===== src/rtl/bsg_tx_sequencer_if.sv =====
// bsg_tx_sequencer_if: host register-access port of the BSG transmit sequencer.
// The host raises valid with addr/wr_en/Data_in and holds them until ready;
// ready is a one-cycle strobe and Data_out carries read data from that cycle on.
interface bsg_tx_sequencer_if;
    logic       valid;
    logic       ready;
    logic [7:0] addr;
    logic [7:0] Data_in;
    logic [7:0] Data_out;
    logic       wr_en;

    modport master (
        output valid,
        output addr,
        output Data_in,
        output wr_en,
        input  ready,
        input  Data_out
    );

    modport slave (
        input  valid,
        input  addr,
        input  Data_in,
        input  wr_en,
        output ready,
        output Data_out
    );
endinterface


===== src/rtl/bsg_tx_sequencer.sv =====
// bsg_tx_sequencer: owns the BSG register file (CONTROL, DATA_0, DATA_1, FILL)
// and feeds DATA_0/DATA_1 alternately to the modulator, raising the refill
// interrupt whenever the modulator finishes a byte and the other buffer is empty.
// Optional feature: define BSG_TX_TIMEOUT_EN to abort a byte whose byte_done
// never arrives within TIMEOUT_CYCLES cycles of SEND (sets TOERR and INTFLAG).
module bsg_tx_sequencer #(
    parameter int unsigned TIMEOUT_CYCLES = 1024
) (
    input  logic              SYS_CLK,
    input  logic              RST_N,
    bsg_tx_sequencer_if.slave host,
    input  logic              byte_done,
    output logic              tx_load,
    output logic [7:0]        tx_data,
    output logic              data_flag,
    output logic              BSG_INT
);

    localparam logic [7:0] ADDR_CONTROL = 8'h00;
    localparam logic [7:0] ADDR_DATA0   = 8'h01;
    localparam logic [7:0] ADDR_DATA1   = 8'h02;
    localparam logic [7:0] ADDR_FILL    = 8'h03;

    typedef enum logic [1:0] {
        IDLE = 2'd0,
        LOAD = 2'd1,
        SEND = 2'd2
    } state_t;

    state_t     state_q;
    logic       ready_q;
    logic [7:0] data_out_q;
    logic [7:0] data0_q;
    logic [7:0] data1_q;
    logic [1:0] full_q;
    logic [1:0] full_d;
    logic       sel_q;
    logic       txen_q;
    logic       intmsk_q;
    logic       intflag_q;
    logic       tx_load_q;
    logic [7:0] tx_data_q;
    logic       toerr_rd;
    logic       host_acc;
    logic       host_wr;
    logic       nsel;
    logic [7:0] data_sel;
    logic [7:0] data_nsel;
    logic [7:0] rd_data_d;

`ifdef BSG_TX_TIMEOUT_EN
    logic        toerr_q;
    logic [15:0] cnt_q;
    assign toerr_rd = toerr_q;
`else
    logic unused_timeout_cfg;
    assign toerr_rd           = 1'b0;
    assign unused_timeout_cfg = (TIMEOUT_CYCLES != 0);
`endif

    // An access happens on the edge where valid is high and the previous cycle
    // did not just complete one, so ready can never be high twice in a row.
    assign host_acc  = host.valid & ~ready_q;
    assign host_wr   = host_acc & host.wr_en;
    assign nsel      = ~sel_q;
    assign data_sel  = sel_q ? data1_q : data0_q;
    assign data_nsel = sel_q ? data0_q : data1_q;

    assign host.ready    = ready_q;
    assign host.Data_out = data_out_q;
    assign tx_load       = tx_load_q;
    assign tx_data       = tx_data_q;
    assign data_flag     = sel_q;
    assign BSG_INT       = intflag_q & intmsk_q;

    // Read-data mux and buffer-full next state; a host write to a buffer wins
    // over the clear at the end of that buffer's LOAD cycle.
    always_comb begin
        rd_data_d = 8'h00;
        case (host.addr)
            ADDR_CONTROL: rd_data_d = {3'b000, toerr_rd, (state_q != IDLE),
                                       intflag_q, intmsk_q, txen_q};
            ADDR_DATA0:   rd_data_d = data0_q;
            ADDR_DATA1:   rd_data_d = data1_q;
            ADDR_FILL:    rd_data_d = {6'b000000, full_q};
            default:      rd_data_d = 8'h00;
        endcase

        full_d = full_q;
        if (state_q == LOAD) begin
            full_d[sel_q] = 1'b0;
        end
        if (host_wr && (host.addr == ADDR_DATA0)) begin
            full_d[0] = 1'b1;
        end
        if (host_wr && (host.addr == ADDR_DATA1)) begin
            full_d[1] = 1'b1;
        end
    end

    // Register file, host handshake and the IDLE/LOAD/SEND sequencer; hardware
    // updates come after host writes so a hardware set beats a same-cycle w1c.
    always_ff @(posedge SYS_CLK or negedge RST_N) begin
        if (!RST_N) begin
            state_q    <= IDLE;
            ready_q    <= 1'b0;
            data_out_q <= 8'h00;
            data0_q    <= 8'h00;
            data1_q    <= 8'h00;
            full_q     <= 2'b00;
            sel_q      <= 1'b0;
            txen_q     <= 1'b0;
            intmsk_q   <= 1'b0;
            intflag_q  <= 1'b0;
            tx_load_q  <= 1'b0;
            tx_data_q  <= 8'h00;
`ifdef BSG_TX_TIMEOUT_EN
            toerr_q    <= 1'b0;
            cnt_q      <= 16'd0;
`endif
        end else begin
            ready_q   <= host_acc;
            full_q    <= full_d;
            tx_load_q <= 1'b0;
            if (host_acc) begin
                data_out_q <= rd_data_d;
            end

            if (host_wr && (host.addr == ADDR_CONTROL)) begin
                txen_q   <= host.Data_in[0];
                intmsk_q <= host.Data_in[1];
                if (host.Data_in[2]) begin
                    intflag_q <= 1'b0;
                end
`ifdef BSG_TX_TIMEOUT_EN
                if (host.Data_in[4]) begin
                    toerr_q <= 1'b0;
                end
`endif
            end
            if (host_wr && (host.addr == ADDR_DATA0)) begin
                data0_q <= host.Data_in;
            end
            if (host_wr && (host.addr == ADDR_DATA1)) begin
                data1_q <= host.Data_in;
            end

            case (state_q)
                IDLE: begin
                    if (txen_q && full_q[sel_q]) begin
                        state_q   <= LOAD;
                        tx_load_q <= 1'b1;
                        tx_data_q <= data_sel;
                    end
                end
                LOAD: begin
                    state_q <= SEND;
`ifdef BSG_TX_TIMEOUT_EN
                    cnt_q   <= 16'd0;
`endif
                end
                SEND: begin
                    if (byte_done) begin
                        sel_q <= nsel;
                        if (!full_q[nsel]) begin
                            intflag_q <= 1'b1;
                        end
                        if (txen_q && full_q[nsel]) begin
                            state_q   <= LOAD;
                            tx_load_q <= 1'b1;
                            tx_data_q <= data_nsel;
                        end else begin
                            state_q <= IDLE;
                        end
                    end
`ifdef BSG_TX_TIMEOUT_EN
                    else if (cnt_q == 16'(TIMEOUT_CYCLES - 1)) begin
                        toerr_q   <= 1'b1;
                        intflag_q <= 1'b1;
                        txen_q    <= 1'b0;
                        state_q   <= IDLE;
                    end else begin
                        cnt_q <= cnt_q + 16'd1;
                    end
`endif
                end
                default: state_q <= IDLE;
            endcase
        end
    end

endmodule

===== src/flat_wrapper.sv =====
// flat-port wrapper written by rule: the top's interface ports become plain ports
module bsg_tx_sequencer_flat 
#(
    parameter int unsigned TIMEOUT_CYCLES = 1024
)
  (SYS_CLK, RST_N, byte_done, tx_load, tx_data, data_flag, BSG_INT, host_valid, host_addr, host_Data_in, host_wr_en, host_ready, host_Data_out);
  bsg_tx_sequencer_if host_i ();
  input  logic SYS_CLK;
  input  logic RST_N;
  input  logic byte_done;
  output logic tx_load;
  output logic [7:0] tx_data;
  output logic data_flag;
  output logic BSG_INT;
  input wire logic [$bits(host_i.valid)-1:0] host_valid;
  input wire logic [$bits(host_i.addr)-1:0] host_addr;
  input wire logic [$bits(host_i.Data_in)-1:0] host_Data_in;
  input wire logic [$bits(host_i.wr_en)-1:0] host_wr_en;
  output wire logic [$bits(host_i.ready)-1:0] host_ready;
  output wire logic [$bits(host_i.Data_out)-1:0] host_Data_out;
  assign host_i.valid = host_valid;
  assign host_i.addr = host_addr;
  assign host_i.Data_in = host_Data_in;
  assign host_i.wr_en = host_wr_en;
  assign host_ready = host_i.ready;
  assign host_Data_out = host_i.Data_out;
  bsg_tx_sequencer #(.TIMEOUT_CYCLES(TIMEOUT_CYCLES)) u_core (.SYS_CLK(SYS_CLK), .RST_N(RST_N), .host(host_i), .byte_done(byte_done), .tx_load(tx_load), .tx_data(tx_data), .data_flag(data_flag), .BSG_INT(BSG_INT));
endmodule

===== config.mk =====
export PLATFORM = asap7
export DESIGN_NAME = bsg_tx_sequencer_flat
export DESIGN_NICKNAME = d
export VERILOG_FILES = /design/src/rtl/bsg_tx_sequencer_if.sv /design/src/rtl/bsg_tx_sequencer.sv /design/src/flat_wrapper.sv
export SDC_FILE = /design/constraint.sdc
export NUM_CORES = 1
export LEC_CHECK = 0
export BUFFER_PORTS_ARGS = -buffer_cell BUFx2_ASAP7_75t_R
export CAP_MARGIN = 20
export CORE_ASPECT_RATIO = 0.6
export CORE_MARGIN = 1.5
export CORE_UTILIZATION = 31
export CORNER = BC
export CTS_CLUSTER_DIAMETER = 25
export DETAILED_ROUTE_END_ITERATION = 6
export GPL_ROUTABILITY_DRIVEN = 0
export HOLD_SLACK_MARGIN = 2.0
export PLACE_DENSITY = 0.59
export SLEW_MARGIN = 5
export SYNTH_ARGS = -nofsm -noshare
export SYNTH_HDL_FRONTEND = slang
export SYNTH_SLANG_ARGS = --single-unit

===== constraint.sdc =====
# times in ps, capacitances in fF
create_clock -name SYS_CLK -period 210 [get_ports SYS_CLK]
set_clock_uncertainty 5 [all_clocks]
set_input_delay 0 -clock SYS_CLK [delete_from_list [all_inputs] [get_ports SYS_CLK]]
set_output_delay 0 -clock SYS_CLK [all_outputs]
set_load 5 [all_outputs]

### Yosys cells after proc, flatten, opt, wreduce, memory -nomap -nowiden

Cells that the tools add are included.

* register bits: 42
* bits of input ports: 21
* output and inout bits: 20
* word-level logic and storage cells: 75

* order comparisons: 3
* equal/unequal tests: 8
* mux-type cells: 29
* bitwise logic cells: 7
* reductions and logical operators: 15

Operators with widths (number)
* $mux 8: 5
* $pmux 8 s4: 1
* $eq 8x2->1 const B: 2
* $mux 1: 16
* $pmux 8 s2: 1
* $eq 8x1->1 const B: 1
* $logic_not 8->1: 1
* $reduce_bool 2->1: 4
* $logic_and 1x1->1: 6
* $mux 2: 3
* $pmux 2 s3: 1
* $lt 1x2->1 const B: 2
* $ne 2x1->1 const B: 2
* $reduce_and 2->1: 2
* $reduce_and 4->1: 1
* $and 1x1->1: 3
* $and 2x2->2: 1
* $eq 2x1->1 const B: 1
* $eq 2x2->1 const B: 1
* $logic_not 2->1: 1
* $ne 2x2->1 const B: 1
* $not 1->1: 2
* $not 2->2: 1
* $pmux 1 s2: 1
* 2 further kinds: 2

### Longest topological paths before layout

Gate-level depths: netlist (run 1).

* depth in word-level cells: 8
* mapped depth: 7
* depth with buffers taken out: 4

### Worst setup path before layout (run 1)

OpenSTA, ideal clock, no wires.

* path kind: register -> register
* from: reg u_core.state_q[1]
* to: reg u_core.tx_data_q[0] (netlist: u_core.tx_data[0])
* library setup time: 15.4 ps
* arrival: 167.2 ps
* required time: 189.6 ps
* path slack: 22.4 ps
* stages on the path, launching flop included: 6
* path buffers: 1
* period minus slack after synthesis: 187.6 ps
* path through: DFFASRHQNx1 -> INVx1 -> AND4x1 -> AOI22x1 -> BUFx2 -> OAI21x1

* word-level cells in the longest chain between the ends: 3
* elaborated cells on any way between the ends: 8
* classes of those cells: 4 x eq/ne; 1 x mux; 3 x reduce/logical

RTL lines
* from (decl): RTL line bsg_tx_sequencer.sv:30 `state_t state_q;`
* from (signal assigned): RTL line bsg_tx_sequencer.sv:105 `state_q <= IDLE;`
* from (signal assigned): RTL line bsg_tx_sequencer.sv:151 `state_q <= LOAD;`
* from (signal assigned): RTL line bsg_tx_sequencer.sv:157 `state_q <= SEND;`
* $eq 2x2->1 / $logic_not 2->1 (equally long branches): RTL line bsg_tx_sequencer.sv:148 `case (state_q)`
* $ne 2x1->1 (no source line), or another cell as far along
* $reduce_and 4->1 (no source line)
* to (signal assigned): RTL line bsg_tx_sequencer.sv:153 `tx_data_q <= data_sel;`
* to (signal assigned): RTL line bsg_tx_sequencer.sv:171 `tx_data_q <= data_nsel;`
* to (decl): RTL line bsg_tx_sequencer.sv:42 `logic [7:0] tx_data_q;`

Parallel ways exist; a longest one is shown, timed or not.
A chain may end at the register's enable or synchronous reset.

### Worst setup path after layout (run 1)

* from: reg u_core.state_q[0]
* to: reg u_core.tx_data_q[2] (netlist: u_core.tx_data[2])

Same word-level chain as after synthesis.

==> results of run 1 <==
[layout make-up]
cell class,count,area (sq um),share of cell area
tap,60,1.75,0.0370
multi-input combinational,154,16.8,0.354
sequential,42,15.9,0.337
inverter,37,1.62,0.0342
tie,42,1.84,0.0388
timing repair buffer,112,8.38,0.177
clock buffer,8,1.04,0.0219
[power by group through the flow]
stage                     clock (mW)  sequential [mW]  combinational [mW]
after global routing           0.234            0.364               0.588
final                          0.225            0.361               0.568
after CTS                      0.227            0.360               0.554
after floorplan                    0            0.365               0.428
after detailed placement           0            0.368               0.532
after global placement             0            0.368               0.530
[per-layer routing]
metal,wire [microns],track usage
M2,428,0.157
M3,379,0.0978
M4,109,0.0251
M5,25,0.0156
M6,0,0
M7,0,0
[path summary, 6_finish.rpt]
| kind | start | to | slack (ps) | cells after the start |
|---|---|---|---|---|
| hold reg to reg | u_core.full_q[1] | u_core.full_q[1] | 40 | 1 |
| min in group SYS_CLK | host_addr[0] | u_core.host.Data_out[5] | 4 | 4 |
| setup / recovery | u_core.state_q[0] | u_core.tx_data[2] | 9 | 4 |
| hold / removal | RST_N | u_core.data0_q[5] | -1 | 3 |
| setup reg to reg | u_core.state_q[0] | u_core.tx_data[2] | 9 | 4 |
| max in group asynchronous | RST_N | u_core.host.Data_out[5] | 172 | 3 |
[logic make-up after synthesis]
| kind of cell | Yosys count | synth area share |
|---|---|---|
| compound gates | 73 | 0.238 |
| xor+xnor | 1 | 0.00442 |
| buf+inv | 56 | 0.0992 |
| flops | 42 | 0.438 |
| other cells | 1 | 0.00120 |
| simple gates | 80 | 0.218 |
[worst min-delay path, stage by stage]
cell and delay (ps):
BUFx2 10, BUFx2 11, BUFx2 55
[layout by cell type (no fill, tap or decap), drive strengths merged]
cell type and count:
BUF 120, DFFASRHQN 42, TIEHI 42, INV 37, OA21 20, NAND2 19
AND4 17, OA211 17, OR4 14, OAI21 13, AO221 13, AND2 8
AND3 8, OR3 7, AO21 4, AOI21 2, AOI211 2, OR5 2
AOI22 1, NOR2 1, OR2 1, NOR3 1, AND5 1, OAI22 1
NAND3 1, XNOR2 1
[flip-flops by register name (all words and copies together) (netlist names)]
name	cells
u_core.data1_q	8
u_core.data_flag	1
u_core.host.ready	1
u_core.state_q	2
u_core.tx_load	1
u_core.data0_q	8
u_core.intflag_q	1
u_core.intmsk_q	1
u_core.txen_q	1
u_core.host.Data_out	8
u_core.tx_data	8
u_core.full_q	2
[through the flow]
stage	instances	hold slack [ps]	total power, mW	setup slack, ps
6_report	455	-1.34	1.15	9.50
4_1_cts	454	2.14	1.14	7.24
3_5_place_dp	385	12.8	0.900	8.59
3_3_place_gp	385	12.6	0.897	9.79
2_1_floorplan	294	-21.9	0.793	22.4
5_1_grt	455	2.92	1.19	5.69
[what timing repair did]
item,in CTS,in global routing
setup endpoints to repair,0,8
hold buffers,61,0
hold endpoints to repair,73,0
setup buffers,0,1
==> flow_summary.ini, run 1 <==
[routing]
routedWlPerCell_microns = 2.07
drt-total-wl_microns = 943
via_count = 3083
ant_nets = 0
first_iter_violations = 80
route.detailed.drc = 0
vias_per_cell = 6.78
first_pass_iters = 5

[finish]
drive_gt1_frac = 0.441
final_util = 0.419
final_net_count = 415
fillers = 602
diodes = 0
area_growth_pct = 30.2
fin_area_sq_um = 47.3

[synth]
synthMostInstantiatedCell = DFFASRHQNx1
ys_top_cells_by_count = 42 x DFFASRHQNx1, 37 x INVx1, 20 x OA21x2
yosysTopAreaCell = DFFASRHQNx1
ys_async_sr_fraction = 1.00
synth_seq_cells = 42
avgSynthCellArea_sq_um = 0.144
syn_inst = 253
yosysSeqAreaShare = 0.438
synth_area_sq_um = 36.3
synth.area.top_cells = DFFASRHQNx1 44%, OA21x2 5.6%, OA211x2 5.5%, AO221x1 5.2%, AND4x1 4.8%
yosys_warnings = 1
netlist-cell-type-count = 32
yosysTopAreaCellShare = 0.438
synthFlopType = DFFASRHQNx1

[outcome]
status = finished with violations
violations = negative hold slack

[die]
design.core.area_sq_um = 113
die_w_microns = 17.0
boundaryPins = 41
floorplan.initialDensity = 0.322
dieArea_sq_um = 193
num_rows = 30
die_height_microns = 11.4

[global_routing]
grt_pass1_wl_microns = 1440
grt_pass1_vias = 2792
grt_max_degree = 43
grt_remaining_overflow = 0
grt_use_total = 0.0601

[place]
hpwl_microns = 659
placed_area_sq_um = 41.7
port_buffers = 40

[power_and_ir_drop]
clock_power_share = 0.195
seqPwrFrac = 0.313
power-per-cell-area_nw_per_um2 = 24400
p_int_mw = 0.655
power.leakage_nw = 27.5
ir_drop_uv = 5840
comb_power_share = 0.492
p_switching_mw = 0.499
p_sw_frac = 0.433

[timing]
hold_viol = 1
finalCritPeriodShare = 0.955
finalCriticalPeriod_ps = 201
fmax_mhz = 4990
slew_violations = 0
hold_ws_ps = -1.34
rsz0062_at_grt = false
slew-limit-headroom = 0.549
tightest_slew_ps = 144
setup_viol = 0
fin_tns_setup_ps = 0

[setup_path]
critPathBufInv = 1
worstPathArrival_ps = 225
critPathTopFamily = flip-flops
critical_path_class = reg -> reg
required_ps = 235
slowest_delay_ps = 56
path_cells = INVx1 > OA211x2 > OR4x1 > OAI21x1
crit_path_end_kind = flip-flop
cp-start-kind = flip-flop
worst-path-max-fanout = 20
cp_slowest_cell = DFFASRHQNx1

[cts]
cts_tree = built
cts_buffer_depth = 2
cts.sink_count = 42
htreeDepth = 2
clk_latency_ps = 43
clkTransAtPathRegs_ps = 18
cts_buffers = 5
cts.repair.resized = 0
root_buffer = BUFx4

[run]
cap_violations = 0

[worst_hold_path]
hold_class = in -> async
Power figures use the tool's default switching activity.
==> run 2: changes to the inputs <==
- CORE_MARGIN: 1.5 -> 1
==> run 2 against run 1 <==
Effect of this change: the flow now finishes without violations; global-route usage increased by 0.26 points; sequential power is essentially flat; flip-flop and latch count unchanged; maximum frequency is 3.3% higher; clock-buffer cell count fell by 1; first-iteration DRC count grew 10%; utilization is 0.56 points lower; critical path depth up 2; non-clock buffer count down 3; combinational power shrank 1%; via count fell by 1.2%; design area is 1.3% lower; largest cell class unchanged; largest power group unchanged.
==> flow_summary.ini, run 2 (synthesized netlist as in run 1, its figures left out) <==
[outcome]
status = complete, no violations

[timing]
hold_ws_ps = 3.12
finalCriticalPeriod_ps = 194
finalCritPeriodShare = 0.924
slew_violations = 0
fmax_mhz = 5150
setup_viol = 0
hold_viol = 0
tightest_slew_ps = 136
slew-limit-headroom = 0.574
fin_tns_setup_ps = 0
rsz0062_at_grt = false

[setup_path]
required_ps = 235
slowest_delay_ps = 51
cp-start-kind = flip-flop
worstPathArrival_ps = 219
path_cells = NAND3x1 > OR5x1 > BUFx3 > NAND2x1 > OA21x2 > BUFx2
r2r_end = u_core.data0_q[4]
cp_slowest_cell = DFFASRHQNx1
crit_path_end_kind = flip-flop
r2r_start = u_core.host.ready
worst-path-max-fanout = 17
critPathBufInv = 2
critPathTopFamily = simple AND/OR/NAND/NOR gates
ff2ff_path_depth = 6
rrSetupSlack_ps = 16
critical_path_class = reg -> reg

[finish]
diodes = 0
stdcell_count = 451
seqCellArea_sq_um = 15.9
area_growth_pct = 28.5
final_net_count = 412
final_util = 0.414
layout_common_cells = 98 x BUFx2, 42 x DFFASRHQNx1, 42 x TIEHIx1
multiInputGateArea_sq_um = 16.8
drive_gt1_frac = 0.435
fillers = 617
layout_commonest_cell = BUFx2

[global_routing]
grt_max_degree = 43
grt_pass1_wl_microns = 1340
grt_remaining_overflow = 0
grt_pass1_vias = 2707
grt_use_total = 0.0628

[die]
design.core.area_sq_um = 113
num_rows = 30
boundaryPins = 41
floorplan.initialDensity = 0.322
die_height_microns = 10.4
die_w_microns = 16.0
dieArea_sq_um = 166

[power_and_ir_drop]
seqPwrFrac = 0.333
power-per-cell-area_nw_per_um2 = 23200
p_switching_mw = 0.478
p_int_mw = 0.605
p_sw_frac = 0.441
comb_power_share = 0.517
finalPower_mw = 1.08
ir_drop_uv = 6630
clock_power_share = 0.150
power.leakage_nw = 26.8

[cts]
cts.repair.resized = 0
cts-hold-fix-buffers = 55
clk_latency_ps = 42
clkTransAtPathRegs_ps = 17
cts_buffer_depth = 2
cts_tree = built
cts.sink_count = 42
root_buffer = BUFx4
post-cts-setup-buffers = 0
htreeDepth = 2
cts_buffers = 5

[place]
port_buffers = 40
hpwl_microns = 599
dp.cells = 388

[worst_hold_path]
worstHoldStart = host_Data_in[5]
hold_class = in -> reg
min_path_cells = 5
hold_path_end = u_core.data0_q[5]

[run]
cap_violations = 0

[routing]
via_count = 3046
route.detailed.drc = 0
drt-total-wl_microns = 837
first_pass_iters = 5
vias_per_cell = 6.75
routedWlPerCell_microns = 1.86
first_iter_violations = 88
ant_nets = 0
run 2: changes by cell type in the layout (fill, tap and decap cells not counted), sizes merged:
cell	delta
BUF	-4
run 2: routing by layer:
layer	global-route usage	vias to the layer above	wire (microns)
M1	-	1142	-
M7	0	-	0
M5	0.0159	0	22
M2	0.171	1646	378
M3	0.0998	231	337
M6	0	0	0
M4	0.0231	27	98
run 2: stage by stage:
step | setup WS [ps] | cell area [sq um]
after floorplan | 22.4 | 38.1
after global placement | 31.0 | 41.9
after detailed placement | 29.6 | 41.9
after CTS | 18.7 | 46.6
after global routing | 11.7 | 46.7
final | 16.0 | 46.7
run 2: power by group through the flow:
stage               registers [mW]  clock network [mW]  logic, mW
floorplan                    0.365                   0      0.428
global placement             0.368                   0      0.534
detailed placement           0.368                   0      0.539
CTS                          0.360               0.167      0.559
global route                 0.363               0.174      0.588
finish                       0.360               0.163      0.560
run 2: worst reg2reg max path, stage delays in order (launching register included):
cell,delay (ps)
DFFASRHQNx1,51
NAND3x1,15
OR5x1,34
BUFx3,25
NAND2x1,22
OA21x2,17
BUFx2,13
run 2: worst max path at each step:
stage | slack, ps | to | cells past startpoint | from
finish | 16 | u_core.data0_q[4] | 6 | u_core.host.ready
global route | 12 | u_core.data1_q[5] | 6 | u_core.host.ready
CTS | 19 | u_core.data1_q[5] | 6 | u_core.host.ready
detailed placement | 30 | u_core.tx_data[7] | 4 | u_core.data_flag
global placement | 31 | u_core.tx_data[7] | 4 | u_core.data_flag
floorplan | 22 | u_core.tx_data[0] | 5 | u_core.state_q[1]
run 2: final cells by class:
class	instances	area share
Sequential cell	42	0.341
Timing Repair Buffer	109	0.174
Tap cell	60	0.0375
Multi-Input combinational cell	154	0.359
Clock buffer	7	0.0141
Tie cell	42	0.0394
Inverter	37	0.0347
==> run 3: changes to the inputs <==
- PLACE_DENSITY: 0.59 -> 0.52
- RECOVER_POWER: unset -> 50
==> run 3 against run 2 <==
Effect of this change: critical path type unchanged; die area did not move; critical path depth did not move; sequential share of layout area fell by 0.44 points; clock power rose by 39%; utilization rose by 0.54 points; first-iteration DRC count rose by 17%; non-clock buffer count rose by 3; register-to-register slack barely moved.
==> flow_summary.ini, run 3 (synthesized netlist as in run 1, its figures left out) <==
[die]
die_height_microns = 10.4
floorplan.initialDensity = 0.322
dieArea_sq_um = 166
boundaryPins = 41
num_rows = 30
die_w_microns = 16.0
design.core.area_sq_um = 113

[timing]
slew-limit-headroom = 0.555
finalCriticalPeriod_ps = 194
finalCritPeriodShare = 0.922
hold_ws_ps = 3.19
fmax_mhz = 5170
hold_viol = 0
slew_violations = 0
fin_tns_setup_ps = 0
tightest_slew_ps = 142
setup_viol = 0
rsz0062_at_grt = false

[power_and_ir_drop]
power.leakage_nw = 27.3
clock_power_share = 0.197
ir_drop_uv = 6360
p_sw_frac = 0.427
seqPwrFrac = 0.313
p_switching_mw = 0.492
p_int_mw = 0.660
power-per-cell-area_nw_per_um2 = 24400
comb_power_share = 0.490

[routing]
first_iter_violations = 103
route.detailed.drc = 0
vias_per_cell = 6.64
ant_nets = 0
drt-total-wl_microns = 861
via_count = 3022
routedWlPerCell_microns = 1.89
first_pass_iters = 4

[cts]
cts_buffer_depth = 2
clk_latency_ps = 43
cts_tree = built
htreeDepth = 2
cts_buffers = 5
post-cts-setup-buffers = 0
cts.sink_count = 42
clkTransAtPathRegs_ps = 19
root_buffer = BUFx4

[setup_path]
ff2ff_path_depth = 6
rrSetupSlack_ps = 16
cp-start-kind = flip-flop
worstPathArrival_ps = 219
required_ps = 236
endpoint = u_core.data0_q[4]
r2r_end = u_core.data0_q[4]
worst-path-max-fanout = 17
crit_path_end_kind = flip-flop
critical_path_class = reg -> reg
r2r_start = u_core.host.ready
startpoint = u_core.host.ready

[place]
dp.cells = 388
hpwl_microns = 621
port_buffers = 40

[worst_hold_path]
hold_class = in -> reg

[global_routing]
grt_pass1_wl_microns = 1380
grt_pass1_vias = 2717
grt_max_degree = 43
grt_remaining_overflow = 0
grt_use_total = 0.0648

[finish]
final_net_count = 415
drive_gt1_frac = 0.441
stdcell_count = 455
area_growth_pct = 30.2
diodes = 0
layout_common_cells = 99 x BUFx2, 42 x DFFASRHQNx1, 42 x TIEHIx1
layout_commonest_cell = BUFx2

[run]
cap_violations = 0

[outcome]
status = complete, no violations
[run 3: cell count changes in the layout (fill, tap and decap cells not counted), sizes merged]
| cell | before | now |
|---|---|---|
| INV | 37 | 38 |
| BUF | 116 | 119 |
[run 3: per-layer routing]
layer,part of all wire,GRT usage,wire (microns)
M3,0.40,0.102,342
M2,0.48,0.182,412
M5,0.029,0.0162,25
M4,0.093,0.0185,80
M6,0,0,0
M7,0,0,0
[run 3: power groups by stage]
stage                     Clock [mW]  Combinational [mW]  Sequential, mW
final                          0.227               0.565           0.360
after global routing           0.241               0.589           0.363
after CTS                      0.231               0.563           0.361
after detailed placement           0               0.542           0.368
after global placement             0               0.539           0.368
after floorplan                    0               0.428           0.365
[run 3: worst min-delay path by stage]
stage	startpoint	to	slack [ps]	depth (start not counted)
6_report	host_Data_in[0]	u_core.data1_q[0]	3	5
5_1_grt	host_Data_in[0]	u_core.data1_q[0]	3	5
4_1_cts	host_Data_in[0]	u_core.data1_q[0]	2	5
3_5_place_dp	host_Data_in[4]	u_core.data1_q[4]	13	2
3_3_place_gp	host_Data_in[7]	u_core.data0_q[7]	13	2
2_1_floorplan	RST_N	u_core.data0_q[0]	-22	0
[run 3: metrics by stage]
step / power, mW / utilization / cell area (sq um) / setup slack, ps
finish: 1.15 / 0.419 / 47.3 / 16.4
floorplan: 0.793 / - / 38.1 / 22.4
global placement: 0.908 / 0.372 / 41.9 / 30.4
detailed placement: 0.910 / 0.372 / 41.9 / 28.9
global route: 1.19 / 0.419 / 47.3 / 8.83
CTS: 1.15 / 0.419 / 47.3 / 19.5
[run 3: repair_timing]
item / 4_1_cts / 5_1_grt
hold endpoints to repair: 73 / 0
hold buffers: 59 / 0
setup endpoints to repair: 0 / 0
resized for setup: 0 / 0
[run 3: worst max-delay path, cell delays in order, from the launching register on]
cell and delay (ps):
DFFASRHQNx1 52, NAND3x1 14, OR5x1 34, BUFx3 25, NAND2x1 14, OA21x2 17
BUFx2 13
[run 3: area by class of cell]
class	instances	area, sq um
sequential	42	15.9
clock inverter	1	0.0729
timing repair buffer	112	8.35
tap	60	1.75
clock buffer	7	0.977
fill	625	65.6
tie	42	1.84
multi-input combinational	154	16.8
inverter	37	1.62
